[src/rtl/button_conditioner.sv]
// button_conditioner
// Conditions the raw player buttons for the game logic. Each channel is
// synchronised through two flops, debounced with a stability counter and
// turned into a clean level plus one-cycle press/release pulses.
// Build option: define AUTO_REPEAT_EN to add per-channel auto-repeat press
// pulses while a button stays held. Without it, each debounced press gives
// exactly one press pulse.
module button_conditioner #(
    parameter int NUM_BTN         = 4,
    parameter int DEBOUNCE_CYCLES = 500000,
    parameter int BTN_ACTIVE_LOW  = 0,
    parameter int REPEAT_DELAY    = 25000000,
    parameter int REPEAT_PERIOD   = 5000000
) (
    input  logic               clk,
    input  logic               reset,
    input  logic [NUM_BTN-1:0] btn_raw,
    output logic [NUM_BTN-1:0] btn_level,
    output logic [NUM_BTN-1:0] btn_press,
    output logic [NUM_BTN-1:0] btn_release,
    output logic               any_press
);

    localparam int CNT_W = (DEBOUNCE_CYCLES > 2) ? $clog2(DEBOUNCE_CYCLES) : 1;
    localparam logic [CNT_W-1:0] DB_MAX  = CNT_W'(DEBOUNCE_CYCLES - 1);
    localparam logic [CNT_W-1:0] CNT_ONE = CNT_W'(1);

    // Reject configurations the counters cannot represent.
    if (DEBOUNCE_CYCLES < 2 || REPEAT_DELAY < 1 || REPEAT_PERIOD < 1) begin : g_bad_cfg
        $error("button_conditioner: invalid debounce/repeat configuration");
    end

    // Polarity is normalised before the synchroniser so everything after it
    // sees 1 = pressed; reset therefore loads 0 (the inactive level).
    logic [NUM_BTN-1:0] w_raw_pol;
    assign w_raw_pol = (BTN_ACTIVE_LOW != 0) ? ~btn_raw : btn_raw;

    logic [NUM_BTN-1:0] r_s1;
    logic [NUM_BTN-1:0] r_s2;
    logic [NUM_BTN-1:0] r_level;
    logic [NUM_BTN-1:0] r_press;
    logic [NUM_BTN-1:0] r_release;
    logic [CNT_W-1:0]   r_cnt [NUM_BTN];
    logic [NUM_BTN-1:0] w_accept;
    logic [NUM_BTN-1:0] w_repeat;

    // Two-flop synchroniser per channel.
    always_ff @(posedge clk or negedge reset) begin
        if (!reset) begin
            r_s1 <= {NUM_BTN{1'b0}};
            r_s2 <= {NUM_BTN{1'b0}};
        end else begin
            r_s1 <= w_raw_pol;
            r_s2 <= r_s1;
        end
    end

    // A channel accepts its synced value once it has differed from the level
    // for DEBOUNCE_CYCLES consecutive samples.
    always_comb begin
        w_accept = {NUM_BTN{1'b0}};
        for (int i = 0; i < NUM_BTN; i++) begin
            w_accept[i] = (r_s2[i] != r_level[i]) && (r_cnt[i] == DB_MAX);
        end
    end

    // Stability counters and debounced level.
    always_ff @(posedge clk or negedge reset) begin
        if (!reset) begin
            r_level <= {NUM_BTN{1'b0}};
            for (int i = 0; i < NUM_BTN; i++) begin
                r_cnt[i] <= {CNT_W{1'b0}};
            end
        end else begin
            r_level <= r_level ^ w_accept;
            for (int i = 0; i < NUM_BTN; i++) begin
                if (r_s2[i] == r_level[i]) begin
                    r_cnt[i] <= {CNT_W{1'b0}};
                end else if (w_accept[i]) begin
                    r_cnt[i] <= {CNT_W{1'b0}};
                end else begin
                    r_cnt[i] <= r_cnt[i] + CNT_ONE;
                end
            end
        end
    end

`ifdef AUTO_REPEAT_EN
    localparam int REP_MAX = (REPEAT_DELAY > REPEAT_PERIOD) ? REPEAT_DELAY : REPEAT_PERIOD;
    localparam int REP_W   = (REP_MAX > 2) ? $clog2(REP_MAX) : 1;
    localparam logic [REP_W-1:0] DLY_LAST = REP_W'(REPEAT_DELAY - 1);
    localparam logic [REP_W-1:0] PER_LAST = REP_W'(REPEAT_PERIOD - 1);
    localparam logic [REP_W-1:0] REP_ONE  = REP_W'(1);

    // r_rep_cnt counts cycles since the last press pulse; r_rep_phase selects
    // the initial delay (0) or the steady repeat period (1).
    logic [REP_W-1:0]   r_rep_cnt [NUM_BTN];
    logic [NUM_BTN-1:0] r_rep_phase;

    // Repeat fires only while held and never on an edge where the level changes,
    // so a release cycle can never carry a repeat pulse.
    always_comb begin
        w_repeat = {NUM_BTN{1'b0}};
        for (int i = 0; i < NUM_BTN; i++) begin
            if (r_level[i] && !w_accept[i]) begin
                w_repeat[i] = (r_rep_cnt[i] == (r_rep_phase[i] ? PER_LAST : DLY_LAST));
            end else begin
                w_repeat[i] = 1'b0;
            end
        end
    end

    // Repeat timers: cleared while released and on every press pulse.
    always_ff @(posedge clk or negedge reset) begin
        if (!reset) begin
            r_rep_phase <= {NUM_BTN{1'b0}};
            for (int i = 0; i < NUM_BTN; i++) begin
                r_rep_cnt[i] <= {REP_W{1'b0}};
            end
        end else begin
            for (int i = 0; i < NUM_BTN; i++) begin
                if (!r_level[i] || w_accept[i]) begin
                    r_rep_cnt[i]   <= {REP_W{1'b0}};
                    r_rep_phase[i] <= 1'b0;
                end else if (w_repeat[i]) begin
                    r_rep_cnt[i]   <= {REP_W{1'b0}};
                    r_rep_phase[i] <= 1'b1;
                end else begin
                    r_rep_cnt[i]   <= r_rep_cnt[i] + REP_ONE;
                end
            end
        end
    end
`else
    assign w_repeat = {NUM_BTN{1'b0}};
`endif

    // Registered edge pulses, aligned with the cycle the new level is visible.
    always_ff @(posedge clk or negedge reset) begin
        if (!reset) begin
            r_press   <= {NUM_BTN{1'b0}};
            r_release <= {NUM_BTN{1'b0}};
        end else begin
            r_press   <= (w_accept & r_s2) | w_repeat;
            r_release <= w_accept & ~r_s2;
        end
    end

    assign btn_level   = r_level;
    assign btn_press   = r_press;
    assign btn_release = r_release;
    assign any_press   = |r_press;

endmodule
[config.mk]
export PLATFORM = asap7
export DESIGN_NAME = button_conditioner
export DESIGN_NICKNAME = d
export VERILOG_FILES = /design/src/rtl/button_conditioner.sv
export SDC_FILE = /design/constraint.sdc
export NUM_CORES = 1
export LEC_CHECK = 0
export ABC_AREA = 0
export ABC_CLOCK_PERIOD_IN_PS = 530
export BUFFER_PORTS_ARGS = -buffer_cell BUFx2_ASAP7_75t_R
export CORE_MARGIN = 3
export CORE_UTILIZATION = 25
export CORNER = WC
export CTS_BUF_LIST = BUFx4_ASAP7_75t_R BUFx8_ASAP7_75t_R
export CTS_CLUSTER_SIZE = 12
export DETAILED_ROUTE_END_ITERATION = 10
export GPL_TIMING_DRIVEN = 0
export SLEW_MARGIN = 20
export SYNTH_ARGS = -nofsm -noshare
export SYNTH_HDL_FRONTEND = slang
export SYNTH_SLANG_ARGS = --single-unit
[constraint.sdc]
# times in ps, capacitances in fF
create_clock -name clk -period 530 [get_ports clk]
set_input_delay 106 -clock clk [delete_from_list [all_inputs] [get_ports clk]]
set_output_delay 106 -clock clk [all_outputs]
set_load 5 [all_outputs]
[asap7_excerpts/config.mk]
# From asap7/config.mk (excerpt)
# The design's config.mk overrides what is set with ?=.
export DONT_USE_CELLS          = *x1p*_ASAP7* *xp*_ASAP7*
export DONT_USE_CELLS          += SDF* ICG*
export PLACE_DENSITY ?= 0.60
export MIN_ROUTING_LAYER       ?= M2
export MIN_CLK_ROUTING_LAYER   ?= M4
export MAX_ROUTING_LAYER       ?= M7
[asap7_excerpts/tech.lef]
# From asap7/lef/asap7_tech_1x_201209.lef (excerpt)
LAYER M1
  TYPE ROUTING ;
  DIRECTION VERTICAL ;
  PITCH 0.036 ;
  WIDTH 0.018 ;
END M1
LAYER M2
  TYPE ROUTING ;
  DIRECTION HORIZONTAL ;
  WIDTH 0.018 ;
  PITCH 0.045 0.036 ;
END M2
LAYER M3
  TYPE ROUTING ;
  DIRECTION VERTICAL ;
  PITCH 0.036 ;
  WIDTH 0.018 ;
END M3
LAYER M4
  TYPE ROUTING ;
  DIRECTION HORIZONTAL ;
  PITCH 0.048 ;
  WIDTH 0.024 ;
END M4
LAYER M5
  TYPE ROUTING ;
  DIRECTION VERTICAL ;
  PITCH 0.048 ;
  WIDTH 0.024 ;
END M5
LAYER M6
  TYPE ROUTING ;
  DIRECTION HORIZONTAL ;
  PITCH 0.064 ;
  WIDTH 0.032 ;
END M6
LAYER M7
  TYPE ROUTING ;
  DIRECTION VERTICAL ;
  PITCH 0.064 ;
  WIDTH 0.032 ;
  TYPE ROUTING ;
  DIRECTION VERTICAL ;
END M7
# From asap7/lef/asap7sc7p5t_28_R_1x_220121a.lef (excerpt)
SITE asap7sc7p5t
  CLASS CORE ;
  SIZE 0.054 BY 0.270 ;
END asap7sc7p5t
[asap7_excerpts/setRC.tcl]
# From asap7/setRC.tcl (excerpt)
# Resistance in kohm and capacitance in fF, per um of wire. Final timing uses extracted values instead.
set_layer_rc -layer M2 -resistance 4.62311E-02 -capacitance 1.84542E-01
set_layer_rc -layer M3 -resistance 3.63251E-02 -capacitance 1.53955E-01
set_layer_rc -layer M4 -resistance 2.03083E-02 -capacitance 1.89434E-01
set_layer_rc -layer M5 -resistance 1.93005E-02 -capacitance 1.71593E-01
set_layer_rc -layer M6 -resistance 1.18619E-02 -capacitance 1.76146E-01
set_layer_rc -layer M7 -resistance 1.25311E-02 -capacitance 1.47030E-01
set_wire_rc -signal -resistance 3.23151E-02 -capacitance 1.73323E-01
set_wire_rc -clock -resistance 5.13971E-02 -capacitance 1.44549E-01
[asap7_excerpts/cells.lib]
/* Parts of the Liberty data used for synthesis and timing (excerpt, values as in the source).
   Cells: for some kinds of gate, the type with the most instances after synthesis of run 1. It also
   covers part of the worst setup path after layout of run 1. Some of that path's arcs have their
   delay table, with only the index points near the path's slews and loads. Further tables are
   examples, with their first few index points only. Units and nominal conditions, the same in each
   file, are given once. Everything else is left out. */
/* asap7/lib/NLDM/asap7sc7p5t_INVBUF_RVT_SS_nldm_220122.lib.gz */
library (asap7sc7p5t_INVBUF_RVT_SS_nldm_211120) {
  delay_model : table_lookup;
  capacitive_load_unit (1,ff);
  leakage_power_unit : "1pW";
  time_unit : "1ps";
  voltage_unit : "1V";
  nom_temperature : 100;
  nom_voltage : 0.63;
  operating_conditions (PVT_0P63V_100C) {
    process : 1;
    temperature : 100;
    voltage : 0.63;
  }
  lu_table_template (delay_template_7x7_x1) {
    variable_1 : input_net_transition;
    variable_2 : total_output_net_capacitance;
  }
  cell (BUFx3_ASAP7_75t_R) {
    area : 0.08748;
    pin (Y) {
      direction : output;
      function : "A";
      timing () {
        related_pin : "A";
        timing_sense : positive_unate;
        timing_type : combinational;
        cell_fall (delay_template_7x7_x1) {
          index_1 ("20, 40, 80");
          index_2 ("1.44, 2.88, 5.76, 11.52");
          values ( \
            "30.0864, 33.4763, 39.1304, 49.1311", \
            "37.0392, 40.4033, 46.0787, 56.0753", \
            "47.6339, 51.3206, 57.2445, 67.4644" \
          );
        }
      }
    }
    pin (A) {
      direction : input;
      capacitance : 0.587707;
    }
  }
  cell (INVx1_ASAP7_75t_R) {
    area : 0.04374;
    leakage_power () {
      value : 707.158;
    }
    pin (Y) {
      direction : output;
      function : "!A";
    }
    pin (A) {
      direction : input;
      capacitance : 0.578766;
    }
  }
}
/* asap7/lib/NLDM/asap7sc7p5t_OA_RVT_SS_nldm_211120.lib.gz */
library (asap7sc7p5t_OA_RVT_SS_nldm_211120) {
  lu_table_template (delay_template_7x7_x1) {
    variable_1 : input_net_transition;
    variable_2 : total_output_net_capacitance;
  }
  cell (OAI21x1_ASAP7_75t_R) {
    area : 0.11664;
    pin (Y) {
      direction : output;
      function : "(!A1 * !A2) + (!B)";
      timing () {
        related_pin : "A2";
        timing_sense : negative_unate;
        timing_type : combinational;
        cell_rise (delay_template_7x7_x1) {
          index_1 ("40, 80, 160");
          index_2 ("0.72, 1.44");
          values ( \
            "23.016, 28.2691", \
            "28.5238, 35.1494", \
            "35.9965, 44.2445" \
          );
        }
      }
    }
    pin (A1) {
      direction : input;
      capacitance : 1.02824;
    }
    pin (A2) {
      direction : input;
      capacitance : 0.874367;
    }
    pin (B) {
      direction : input;
      capacitance : 1.16756;
    }
  }
}
/* asap7/lib/NLDM/asap7sc7p5t_SEQ_RVT_SS_nldm_220123.lib */
library (asap7sc7p5t_SEQ_RVT_SS_nldm_220123) {
  lu_table_template (delay_template_7x7) {
    variable_1 : input_net_transition;
    variable_2 : total_output_net_capacitance;
  }
  power_lut_template (passive_power_template_7x1) {
    variable_1 : input_transition_time;
  }
  cell (DFFASRHQNx1_ASAP7_75t_R) {
    area : 0.37908;
    leakage_power () {
      value : 4004.39;
    }
    pin (QN) {
      direction : output;
      function : "IQN";
      timing () {
        related_pin : "CLK";
        timing_sense : non_unate;
        timing_type : rising_edge;
        cell_fall (delay_template_7x7) {
          index_1 ("40, 80");
          index_2 ("1.44, 2.88");
          values ( \
            "102.134, 116.347", \
            "113.186, 127.4" \
          );
        }
      }
    }
    pin (CLK) {
      direction : input;
      capacitance : 0.433982;
      internal_power () {
        when : "(!D * !RESETN * !SETN * !QN)";
        rise_power (passive_power_template_7x1) {
          index_1 ("5, 10");
          values ( \
            "0.212268, 0.210696" \
          );
        }
      }
    }
    pin (D) {
      direction : input;
      capacitance : 0.527811;
    }
    pin (RESETN) {
      direction : input;
      capacitance : 0.704025;
    }
    pin (SETN) {
      direction : input;
      capacitance : 1.02641;
    }
    ff (IQN,IQNN) {
      clear : "!SETN";
      clocked_on : "CLK";
      next_state : "!D";
      preset : "!RESETN";
    }
  }
}
/* asap7/lib/NLDM/asap7sc7p5t_SIMPLE_RVT_SS_nldm_211120.lib.gz */
library (asap7sc7p5t_SIMPLE_RVT_SS_nldm_211120) {
  lu_table_template (delay_template_7x7_x1) {
    variable_1 : input_net_transition;
    variable_2 : total_output_net_capacitance;
  }
  cell (AND3x1_ASAP7_75t_R) {
    area : 0.08748;
    leakage_power () {
      value : 1507.8;
    }
    pin (Y) {
      direction : output;
      function : "(A * B * C)";
    }
    pin (A) {
      direction : input;
      capacitance : 0.548668;
    }
    pin (B) {
      direction : input;
      capacitance : 0.511133;
    }
    pin (C) {
      direction : input;
      capacitance : 0.510343;
    }
  }
  cell (AND4x2_ASAP7_75t_R) {
    area : 0.11664;
    pin (Y) {
      direction : output;
      function : "(A * B * C * D)";
      timing () {
        related_pin : "C";
        timing_sense : positive_unate;
        timing_type : combinational;
        cell_rise (delay_template_7x7_x1) {
          index_1 ("20, 40");
          index_2 ("1.44, 2.88, 5.76");
          values ( \
            "54.8597, 62.2487, 74.3308", \
            "58.8038, 66.2032, 78.2131" \
          );
        }
      }
    }
    pin (A) {
      direction : input;
      capacitance : 0.551918;
    }
    pin (B) {
      direction : input;
      capacitance : 0.510145;
    }
    pin (C) {
      direction : input;
      capacitance : 0.506516;
    }
    pin (D) {
      direction : input;
      capacitance : 0.524189;
    }
  }
  cell (NAND2x1_ASAP7_75t_R) {
    area : 0.08748;
    leakage_power () {
      value : 1019.9;
    }
    pin (Y) {
      direction : output;
      function : "(!A) + (!B)";
    }
    pin (A) {
      direction : input;
      capacitance : 0.924899;
    }
    pin (B) {
      direction : input;
      capacitance : 0.924444;
    }
  }
  cell (OR3x1_ASAP7_75t_R) {
    area : 0.08748;
    leakage_power () {
      value : 1201.74;
    }
    pin (Y) {
      direction : output;
      function : "(A) + (B) + (C)";
    }
    pin (A) {
      direction : input;
      capacitance : 0.549179;
    }
    pin (B) {
      direction : input;
      capacitance : 0.510903;
    }
    pin (C) {
      direction : input;
      capacitance : 0.511424;
    }
  }
  cell (OR4x1_ASAP7_75t_R) {
    area : 0.10206;
    pin (Y) {
      direction : output;
      function : "(A) + (B) + (C) + (D)";
      timing () {
        related_pin : "C";
        timing_sense : positive_unate;
        timing_type : combinational;
        cell_fall (delay_template_7x7_x1) {
          index_1 ("20, 40, 80, 160");
          index_2 ("2.88, 5.76");
          values ( \
            "75.1061, 91.827", \
            "78.5703, 95.2756", \
            "85.1382, 101.969", \
            "94.863, 112.248" \
          );
        }
      }
    }
    pin (A) {
      direction : input;
      capacitance : 0.553988;
    }
    pin (B) {
      direction : input;
      capacitance : 0.50988;
    }
    pin (C) {
      direction : input;
      capacitance : 0.505853;
    }
    pin (D) {
      direction : input;
      capacitance : 0.524946;
    }
  }
  cell (OR5x1_ASAP7_75t_R) {
    area : 0.11664;
    pin (Y) {
      direction : output;
      function : "(A) + (B) + (C) + (D) + (E)";
      timing () {
        related_pin : "B";
        timing_sense : positive_unate;
        timing_type : combinational;
        cell_fall (delay_template_7x7_x1) {
          index_1 ("40, 80");
          index_2 ("0.72, 1.44");
          values ( \
            "69.7528, 76.8357", \
            "77.7018, 84.7961" \
          );
        }
      }
      timing () {
        related_pin : "E";
        timing_sense : positive_unate;
        timing_type : combinational;
        cell_fall (delay_template_7x7_x1) {
          index_1 ("20, 40");
          index_2 ("2.88, 5.76");
          values ( \
            "91.9709, 110.042", \
            "95.0801, 113.129" \
          );
        }
      }
    }
    pin (A) {
      direction : input;
      capacitance : 0.483058;
    }
    pin (B) {
      direction : input;
      capacitance : 0.434739;
    }
    pin (C) {
      direction : input;
      capacitance : 0.433194;
    }
    pin (D) {
      direction : input;
      capacitance : 0.434474;
    }
    pin (E) {
      direction : input;
      capacitance : 0.47167;
    }
  }
}
Word-level counts from Yosys, hierarchy flattened
Cells that the tools add are included.

Word-level logic and storage cells: 42. Register bits: 96. Input bits: 6. Output and inout bits: 13.

Muxes and demuxes: 8. Add/sub/neg operators: 4. Reduce and logical (&&, ||, !) cells: 5. Bitwise gates (word level): 4. Equal/unequal tests: 12.

Operator list (count): 19-bit 2-to-1 mux (8); 19-bit by 1-bit adder with 19-bit output, second input constant (4); 19-bit equality test, second input constant (4); 4-bit AND (2); 1-bit equality test (4); 1-bit logical AND (4); 1-bit inequality test (4); 4-bit NOT (1); 4-bit OR reduction (1); 4-bit XOR (1).

Depth between registers and ports, before layout
Gate-level depths: netlist of run 1.

Depth in word-level cells: 4. Mapped depth: 6. Depth with buffers taken out: 5.

Worst setup path before layout of run 1
Ideal clock, no wire load.

Path type: reg-to-reg. From: register r_cnt[0] (netlist bit). To: register r_cnt[17] (netlist bit). Arrival: 473.9 ps. Data required time: 493.9 ps. Slack: 20.0 ps. Stages on the path, launching flop included: 7. Buffers on the path: 1. Clock period less this slack: 510.0 ps. Library setup time: 36.1 ps. Cells stage by stage: DFFASRHQNx1 > OR5x1 > BUFx3 > OR5x1 > OR4x1 > OAI21x1 > AND4x2.

Longest elaborated chain between the ends: 4. Elaborated cells between the ends (all ways): 5. Classes of those cells: 1 x add/sub; 1 x eq/ne; 2 x mux; 1 x reduce/logical.

RTL lines: start, declared (line 43) `logic [CNT_W-1:0] r_cnt [NUM_BTN];`; start signal, assigned by index (line 72) `r_cnt[i] <= {CNT_W{1'b0}};`; start signal, assigned by index (line 78) `r_cnt[i] <= {CNT_W{1'b0}};`; start signal, assigned by index (line 80) `r_cnt[i] <= {CNT_W{1'b0}};`; parallel branches: the longest is 2 deep, another holds 19-bit by 1-bit adder with 19-bit output; 19-bit 2-to-1 mux * (line 79) `end else if (w_accept[i]) begin`; 19-bit 2-to-1 mux * (line 77) `if (r_s2[i] == r_level[i]) begin`.

Mark *: on every way between the ends.

Worst setup path in the final report of run 1
From: register r_cnt[3] (netlist bit). To: register r_cnt[17] (netlist bit).

Same word-level chain as after synthesis.

Cells and area after synthesis of run 1, for the excerpt's cell types
Instances and area: DFFASRHQNx1 (count 96, area of all instances 36.392 um^2); AND3x1 (count 55, area of all instances 4.811 um^2); NAND2x1 (count 45, area of all instances 3.937 um^2); INVx1 (count 38, area of all instances 1.662 um^2); OR3x1 (count 34, area of all instances 2.974 um^2); OR4x1 (count 17, area of all instances 1.735 um^2); OAI21x1 (count 14, area of all instances 1.633 um^2); OR5x1 (count 11, area of all instances 1.283 um^2); AND4x2 (count 1, area of all instances 0.117 um^2); BUFx3 (count 1, area of all instances 0.087 um^2); types not in the excerpt (12) (count 96, area of all instances 10.293 um^2); total (count 408, area of all instances 64.925 um^2).

Slew, load and delay along the final worst setup path of run 1
With extracted wires. A load is pins plus wire; the timer also models wire resistance, so a delay can differ from the table's value at that load.

Path type: reg-to-reg. Launch clock arrival: 96.9 ps.

Arc by arc: DFFASRHQNx1 (pins CLK -> QN, edges rise -> fall, wire delay to the input 0.0 ps, input slew 42.5 ps, fanout 3, output load 2.16 fF, arc delay 109.8 ps, arrival at the output 206.7 ps); OR5x1 (pins B -> Y, edges fall -> fall, wire delay to the input 0.3 ps, input slew 53.4 ps, fanout 1, output load 0.87 fF, arc delay 73.9 ps, arrival at the output 280.9 ps); BUFx3 (pins A -> Y, edges fall -> fall, wire delay to the input 0.1 ps, input slew 27.5 ps, fanout 7, output load 4.96 fF, arc delay 39.9 ps, arrival at the output 321.0 ps); OR5x1 (pins E -> Y, edges fall -> fall, wire delay to the input 0.5 ps, input slew 24.9 ps, fanout 7, output load 4.52 fF, arc delay 102.7 ps, arrival at the output 424.2 ps); OR4x1 (pins C -> Y, edges fall -> fall, wire delay to the input 0.6 ps, input slew 68.5 ps, fanout 3, output load 3.34 fF, arc delay 85.7 ps, arrival at the output 510.4 ps); OAI21x1 (pins A2 -> Y, edges fall -> rise, wire delay to the input 0.3 ps, input slew 51.0 ps, fanout 1, output load 0.61 fF, arc delay 23.7 ps, arrival at the output 534.5 ps); AND4x2 (pins C -> Y, edges rise -> rise, wire delay to the input 0.0 ps, input slew 35.6 ps, fanout 1, output load 0.69 fF, arc delay 54.1 ps, arrival at the output 588.6 ps).

Arrival: 588.6 ps. Data required time: 599.5 ps. Slack: 10.9 ps.

==> impl_metrics.toml, run 1 <==
[clocking]
post_cts_resize_count = 0
cts_sinks = 96
ctsHtreeMaxLevel = 3
cts_tree = "done"
cts_buffer_depth = 2
cts_buffers = 9
clk_pin_slew_ps = 43
cts_root_buffer = "BUFx4"
clk_latency_ps = 97

[pwr]
power_density_nw_per_um2 = 2760
power_w = 0.000213
peakVddDrop_uv = 1030
p_leak_nw = 723

[sta]
fin_skew_ps = 6.43
hold_viol = 0
min_period_ps = 519
period_share_pct = 98.0
max_freq_mhz = 1930
slew_headroom_pct = 64.1
drv_slew = 0
rsz0062_at_grt = "true"
setup_slack_ps = 10.9
finalSetupTns_ps = 0
tightest_slew_ps = 115
finalSetupViolations = 0

[setup_path]
cp-endpoint = "r_cnt[17]$_DFF_PN0_"
critPathArrivalTime_ps = 589
cpPeakStageDelay_ps = 110
crit_top_cell = "OR5x1"
worstPathCellList = "OR5x1 > BUFx3 > OR5x1 > OR4x1 > OAI21x1 > AND4x2"
crit_required_ps = 599
slowest_stage = "DFFASRHQNx1"
startpoint = "r_cnt[3]$_DFF_PN0_"
path_class = "register to register"
r2r_cells = 6
r2r_start = "r_cnt[3]$_DFF_PN0_"
cp-start-kind = "register"
worstReg2RegEnd = "r_cnt[17]$_DFF_PN0_"
reg2reg_slack_ps = 11
end_kind = "register"
crit_fanout = 7

[finish]
area_delta_synth_final_pct = 18.8
final_core_util_pct = 30.7
register_area_um2 = 36.4
layout.nets = 554
n_antenna_cell = 0
fin_cells = 669
post_route_cells_drive_above_1_share_pct = 21.7
fillers = 1181
multi_input_area_um2 = 26.2

[die]
io_pins = 19
die_area_um2 = 489
die_y_um = 22.1
fp.dieW_um = 22.1
floorplan.initialDensity_pct = 25.9
rows = 58
core_um2 = 251

[run]
cap_violations = 0

[drt]
vias_per_cell = 6.13
firstDrtPassIters = 2
drc = 0
drtIter0Drc = 149
wl_um = 1090
antenna_left = 0
wl_per_cell_um = 1.63
vias = 4101

[global_route]
overflow = 0
first_global_vias = 3624
use_m2_pct = 6.93
busiest_layer = "M2"
grt_max_degree = 37
grtUsagem4_pct = 1.44
use_m3_pct = 4.89
grt_pass1_wl_um = 1800
grt_use_total_pct = 2.78

[yosys]
synth_ff_type = "DFFASRHQNx1"
synth.distinct_cells = 22
synth_compound_gate_area_share_pct = 3.21
ys_seq_area_share_pct = 56.1
synthArstFlopShare_pct = 100
synth-adder-area-share_pct = 0
syn_avg_cell_area_um2 = 0.159
ys_top_cells_by_area = "DFFASRHQNx1 (56%), AND3x1 (7.4%), NAND2x1 (6.1%)"
synth_top_area_share_pct = 56.1
synth_seq_cells = 96
synth_comb_area_leader = "simple AND/OR/NAND/NOR gates"
synthTopCellsByCount = "DFFASRHQNx1 (96), AND3x1 (55), NAND2x1 (45), INVx1 (38), OR3x1 (34)"
synth_cells = 408
yosys_warnings = 1
synthSimpleGateAreaFrac_pct = 31.1
yosys.area_share.xor_xnor_pct = 5.97
synth_largest_area_cell = "DFFASRHQNx1"
synth_area_um2 = 64.9
synthMostInstantiatedCell = "DFFASRHQNx1"

[placement]
globalplace.congestion = 0.517
dp_hpwl_um = 778
place_inst = 639
place_ws_ps = -4.48
portBuffers = 18

[min_path]
hold_class = "primary input to asynchronous set/reset pin"

[outcome]
status = "completed"
layout make-up:
cell class / instances / area share [%]
plain buffers: 9 / 0.870
well taps: 116 / 4.39
flip-flops and latches: 96 / 47.2
tie cells: 96 / 5.44
clock buffers: 10 / 1.42
repair buffers: 34 / 3.95
multi-input cells: 264 / 33.9
inverters: 38 / 2.16
clock inverters: 6 / 0.681
metal layers:
layer,routed length [µm],part of all wire [%]
M3,499,46
M7,0,0
M5,12,1.1
M4,84,7.7
M6,0,0
M2,493,45
flip-flops by register name (all words and copies together), names as in the netlist:
name / flops
btn_level: 4
btn_press: 4
btn_release: 4
r_cnt: 76
r_s1: 4
r_s2: 4
cells by family (layout without fill, tap and decap cells):
group / Yosys count / count (layout)
simple gates: 222 / 222
flops: 96 / 96
buf+inv: 47 / 97
xor+xnor: 24 / 24
compound gates: 18 / 18
other cells: 1 / 96
timing repair:
item / in CTS / in global routing
endpoints found under the setup margin: 2 / 2
pin swaps: 0 / 1
setup buffers: 3 / 6
hold buffers: 4 / 1
hold endpoints to repair: 4 / 7
gates cloned: 0 / 0
report_power, final:
group | internal, W | switching, W
Sequential | 0.0000988 | 0.00000243
Clock | 0.0000338 | 0.0000583
Combinational | 0.00000697 | 0.0000119
Total | 0.000140 | 0.0000726
placed cells by master, fill, tap and decap left out, types with 2 or more instances in the layout:
master	n
AOI21x1	3
NOR2x1	11
AND3x1	55
AND2x2	21
XNOR2x1	2
DFFASRHQNx1	96
OR4x1	17
BUFx16f	2
XOR2x2	15
INVx1	38
NAND2x1	45
OAI21x1	14
OR2x2	16
OR3x1	34
TIEHIx1	96
INVx3	4
BUFx4	9
OR5x1	11
AND4x1	10
XNOR2x2	7
BUFx2	39
INVx6	2
critical path, delay by kind of cell (launching register included):
family	cells	cell delay, ps
AND/OR/NAND/NOR	4	316
flip-flops	1	110
buffers and inverters	1	40
AO/OA/AOI/OAI	1	24
worst min path at each step:
stage / startpoint / end / slack [ps] / cells after the start
floorplan: r_s1[0]$_DFF_PN0_ / r_s2[0]$_DFF_PN0_ / 67 / 1
global placement: r_s1[2]$_DFF_PN0_ / r_s2[2]$_DFF_PN0_ / 68 / 1
detailed placement: r_s1[3]$_DFF_PN0_ / r_s2[3]$_DFF_PN0_ / 69 / 1
CTS: reset / btn_release[3]$_DFF_PN0_ / 1 / 1
global route: btn_raw[1] / r_s1[1]$_DFF_PN0_ / 19 / 2
finish: reset / btn_release[3]$_DFF_PN0_ / 24 / 2
metrics by stage:
stage / cell area, µm² / hold WS [ps]
floorplan: 69.1 / 67.2
global placement: 73.8 / 68.0
detailed placement: 74.5 / 68.6
CTS: 76.6 / 1.30
global route: 77.1 / 18.7
finish: 77.1 / 24.2
Power figures use the tool's default switching activity.
==> inputs of run 2 (changes only) <==
Settings changed: GPL_ROUTABILITY_DRIVEN from default to 1, PLACE_DENSITY from default to 0.4.
==> run 2 against run 1 <==
- clock skew up 0.65 ps
- total power increased by 2.6%
- fmax rose by 1.5%
- sequential power is essentially flat
- die area unchanged
- setup slack better by 7.6 ps
- non-clock buffer count down 1
- critical endpoint is now r_cnt[34]$_DFF_PN0_
- largest power group unchanged
==> impl_metrics.toml, run 2 (synthesis gave the netlist of run 1 again) <==
[drt]
wl_um = 1190
vias = 4067
vias_per_cell = 6.10
wl_per_cell_um = 1.78
antenna_left = 0
drc = 0
firstDrtPassIters = 4
drtIter0Drc = 82

[sta]
slew_headroom_pct = 70.0
whs_ps = 22.0
hold_viol = 0
setup_slack_ps = 18.5
min_period_ps = 512
tightest_slew_ps = 96.0
period_share_pct = 96.5
drv_slew = 0
finalSetupViolations = 0
max_freq_mhz = 1950
rsz0062_at_grt = "false"
fin_skew_ps = 7.09

[pwr]
power_density_nw_per_um2 = 2830
p_leak_nw = 729
peakVddDrop_uv = 1060
power_w = 0.000219

[global_route]
grt_pass1_wl_um = 1960
overflow = 0
first_global_vias = 3881
grt_max_degree = 42
grt_use_total_pct = 3.05

[placement]
place_ws_ps = -3.57
placed_area_um2 = 74.6
portBuffers = 18
dp_hpwl_um = 843
globalplace.congestion = 0.507

[clocking]
cts_tree = "done"
clk_pin_slew_ps = 43
cts_buffers = 9
cts_sinks = 96
clk_latency_ps = 97
ctsHtreeMaxLevel = 3
cts_buffer_depth = 2
cts_root_buffer = "BUFx4"

[setup_path]
crit_required_ps = 599
reg2reg_slack_ps = 18
path_class = "register to register"
r2r_cells = 5
worstReg2RegEnd = "r_cnt[34]$_DFF_PN0_"
r2r_start = "r_cnt[19]$_DFF_PN0_"
end_kind = "register"
startpoint = "r_cnt[19]$_DFF_PN0_"
crit_fanout = 6
cp-start-kind = "register"
critPathArrivalTime_ps = 580
cp-endpoint = "r_cnt[34]$_DFF_PN0_"

[die]
io_pins = 19
fp.dieW_um = 22.1
floorplan.initialDensity_pct = 25.9
core_um2 = 251
die_area_um2 = 489
rows = 58
die_y_um = 22.1

[finish]
largest_reg_flops = 76
design_area_um2 = 77.3
n_antenna_cell = 0
post_route_cells_drive_above_1_share_pct = 21.6
largest-register = "r_cnt"
layout_common_cells = "DFFASRHQNx1 (96), TIEHIx1 (96), AND3x1 (55), NAND2x1 (45), INVx1 (38)"
area_delta_synth_final_pct = 19.0
layout.nets = 553

[outcome]
status = "completed"

[min_path]
hold_class = "primary input to asynchronous set/reset pin"

[run]
cap_violations = 0
==> run 2: cell types whose count changed in the layout (fill, tap and decap cells not counted), moves of 2 or more <==
cell   change
INVx3      -3
BUFx2      -2
INVx6      -2
BUFx8      +2
==> run 2: what timing repair did <==
action                                  CTS  global route
pin swaps                                 0             2
setup buffers                             3             5
hold buffers                              5             0
endpoints found under the setup margin    2             2
resized for setup                         0             1
gates cloned                              0             0
hold endpoints to repair                 23             0
==> run 2: final cells by class <==
type                            count  area, µm²
Sequential cell                    96       36.4
Timing Repair Buffer               33       3.11
Multi-Input combinational cell    264       26.2
Tap cell                          116       3.38
Inverter                           38       1.66
Fill cell                        1200        174
Tie cell                           96       4.20
Buffer                              9      0.671
Clock buffer                       13       1.55
Clock inverter                      2      0.160
==> run 2: worst min path at each step <==
| stage | start | end | slack [ps] |
|---|---|---|---|
| after floorplan | r_s1[0]$_DFF_PN0_ | r_s2[0]$_DFF_PN0_ | 67 |
| after global placement | r_s1[3]$_DFF_PN0_ | r_s2[3]$_DFF_PN0_ | 69 |
| after detailed placement | r_s1[3]$_DFF_PN0_ | r_s2[3]$_DFF_PN0_ | 69 |
| after CTS | reset | r_cnt[11]$_DFF_PN0_ | 18 |
| after global routing | reset | r_cnt[11]$_DFF_PN0_ | 13 |
| final | reset | r_cnt[11]$_DFF_PN0_ | 22 |
==> run 2: power breakdown <==
part	switching, W	internal [W]
registers	0.00000248	0.0000988
logic	0.0000119	0.00000697
clock network	0.0000548	0.0000428
==> run 2: per-stage QoR <==
stage	std cells	utilization [%]	setup TNS, ps
2_1_floorplan	503	-	0
3_3_place_gp	637	29.4	-4.10
3_5_place_dp	639	29.7	-3.57
4_1_cts	662	30.6	0
5_1_grt	667	30.8	0
6_report	667	30.8	0
==> run 2: metal layers <==
layer  GRT usage (%)  part of all wire, %  wire length, µm  up-vias
M1                 -                    -                -     1557
M2              6.87                   43              513     2387
M3              6.11                   50              591       98
M4              1.03                  5.0               59       25
M5             0.813                  2.0               24        0
M6                 0                    0                0        0
M7                 0                    0                0        -
==> run 2: worst max-delay path, stage by stage, from the launching register on <==
cell	delay, ps
DFFASRHQNx1	127
OR5x1	110
OR5x1	101
OR4x1	71
XNOR2x2	47
AND2x2	28
==> inputs of run 3 (changes only) <==
Settings changed: CORE_UTILIZATION 25 to 57, PLACE_DENSITY 0.4 to 0.76.
==> run 3 against run 2 <==
- sequential cell count unchanged
- wire length fell by 16%
- cell area down 2.1%
- total power is 5.7% lower
- setup slack worse by 9.0 ps
- register-to-register slack got worse by 9 ps
- die area decreased by 43%
- core utilization up 39 points
- via count about the same
- critical path depth up 2
- sequential share of layout area rose by 1.0 points
- critical endpoint is now r_cnt[13]$_DFF_PN0_
- largest power group unchanged
==> impl_metrics.toml, run 3 (synthesis gave the netlist of run 1 again) <==
[clocking]
clk_pin_slew_ps = 40
cts_sinks = 96
post_cts_resize_count = 0
cts_buffers = 9
cts_buffer_depth = 2
cts_tree = "done"
cts_root_buffer = "BUFx4"
clk_latency_ps = 95
ctsHtreeMaxLevel = 3

[die]
die_y_um = 16.7
io_pins = 19
fp.dieW_um = 16.7
core_um2 = 109
floorplan.initialDensity_pct = 59.5
rows = 38
die_area_um2 = 278

[sta]
fin_skew_ps = 7.49
whs_ps = 10.7
tightest_slew_ps = 98.8
drv_slew = 0
rsz0062_at_grt = "false"
max_freq_mhz = 1920
finalSetupViolations = 0
period_share_pct = 98.2
hold_viol = 0
min_period_ps = 521
slew_headroom_pct = 69.1

[pwr]
power_w = 0.000206
peakVddDrop_uv = 1700
power_density_nw_per_um2 = 2720
p_leak_nw = 720

[setup_path]
r2r_start = "r_cnt[1]$_DFF_PN0_"
slowest_stage = "DFFASRHQNx1"
r2r_cells = 7
critPathArrivalTime_ps = 588
end_kind = "register"
reg2reg_slack_ps = 9
crit_fanout = 7
cpPeakStageDelay_ps = 117
worstPathCellList = "OR5x1 > BUFx3 > OR5x1 > BUFx6f > OR3x1 > XNOR2x2 > NOR2x1"
crit_required_ps = 597
crit_top_cell = "OR5x1"
cp-start-kind = "register"
worstReg2RegEnd = "r_cnt[13]$_DFF_PN0_"
path_class = "register to register"

[drt]
antenna_left = 0
drtIter0Drc = 140
wl_m2_um = 384
firstDrtPassIters = 3
wl_um = 1000
vias_per_cell = 6.51
wl_per_cell_um = 1.60
drc = 0
vias = 4066
route.m3.wl_um = 512
maxUsedRoutingLayer = "M5"
wl_m4_um = 82

[finish]
n_antenna_cell = 0
final_core_util_pct = 69.3
largest-register = "r_cnt"
post_route_cells_drive_above_1_share_pct = 21.1
largest_reg_flops = 76
layout_common_cells = "DFFASRHQNx1 (96), TIEHIx1 (96), AND3x1 (55), NAND2x1 (45), INVx1 (38)"
area_delta_synth_final_pct = 16.6
layout.nets = 552

[placement]
dp_hpwl_um = 725
globalplace.congestion = 0.509
portBuffers = 18

[min_path]
hold_class = "primary input to asynchronous set/reset pin"

[global_route]
overflow = 0
first_global_vias = 3707
grt_pass1_wl_um = 1700
grt_use_total_pct = 4.44
grt_max_degree = 41

[outcome]
status = "completed"

[run]
cap_violations = 0
[run 3: changes by cell type in the layout (fill, tap and decap cells not counted)]
| cell | before | now |
|---|---|---|
| BUFx24 | 1 | 0 |
| BUFx2 | 37 | 36 |
| OR4x1 | 16 | 17 |
| BUFx8 | 3 | 1 |
| BUFx3 | 2 | 1 |
| BUFx5 | 0 | 1 |
| INVx4 | 1 | 0 |
| INVx2 | 0 | 1 |
| OR4x2 | 1 | 0 |
| INVx5 | 0 | 1 |
| BUFx16f | 1 | 2 |
[run 3: metal layers]
| layer | vias up | GRT usage, % |
|---|---|---|
| M1 | 1553 | - |
| M4 | 21 | 1.43 |
| M7 | - | 0 |
| M5 | 0 | 1.27 |
| M3 | 196 | 8.69 |
| M2 | 2296 | 10.2 |
| M6 | 0 | 0 |
[run 3: how the worst max path moves through the flow]
stage                  startpoint                  end  slack, ps  cells past startpoint
2_1_floorplan  r_cnt[0]$_DFF_PN0_  r_cnt[17]$_DFF_PN0_         20                      6
3_3_place_gp   r_cnt[0]$_DFF_PN0_  r_cnt[17]$_DFF_PN0_        0.2                      6
3_5_place_dp   r_cnt[0]$_DFF_PN0_  r_cnt[17]$_DFF_PN0_         -4                      6
4_1_cts        r_cnt[1]$_DFF_PN0_  r_cnt[17]$_DFF_PN0_          2                      6
5_1_grt        r_cnt[1]$_DFF_PN0_  r_cnt[13]$_DFF_PN0_          3                      7
6_report       r_cnt[1]$_DFF_PN0_  r_cnt[13]$_DFF_PN0_          9                      7
[run 3: final cells by class]
class	instances	area, µm²
well taps	76	2.22
fillers	558	33.5
clock inverters	3	0.233
flip-flops and latches	96	36.4
clock buffers	11	1.20
inverters	38	1.66
tie cells	96	4.20
plain buffers	9	0.671
multi-input cells	264	26.2
repair buffers	32	2.95
[run 3: what timing repair did]
item,4_1_cts,5_1_grt
hold endpoints to repair,0,4
pin swaps,0,1
setup buffers,1,7
endpoints found under the setup margin,1,2
hold buffers,0,4
[run 3: stage by stage]
| step | instances | setup slack, ps | setup TNS (ps) | area, µm² |
|---|---|---|---|---|
| 2_1_floorplan | 503 | 20.0 | 0 | 69.1 |
| 3_3_place_gp | 597 | 0.224 | 0 | 72.6 |
| 3_5_place_dp | 599 | -4.35 | -4.35 | 73.3 |
| 4_1_cts | 614 | 1.57 | 0 | 74.8 |
| 5_1_grt | 625 | 3.22 | 0 | 75.7 |
| 6_report | 625 | 9.48 | 0 | 75.7 |
[run 3: power by group]
| group | internal (W) | switching, W | total (W) | leakage [nW] |
|---|---|---|---|---|
| registers | 0.0000989 | 0.00000253 | 0.000102 | 181 |
| clock network | 0.0000336 | 0.0000521 | 0.0000857 | 23.3 |
| logic | 0.00000678 | 0.0000116 | 0.0000189 | 516 |
[run 3: critical path, delay by kind of cell, from the launching register on]
family | cells | cell delay [ps]
simple gates | 4 | 249
buf+inv | 2 | 80
xor+xnor | 1 | 47
flops | 1 | 117
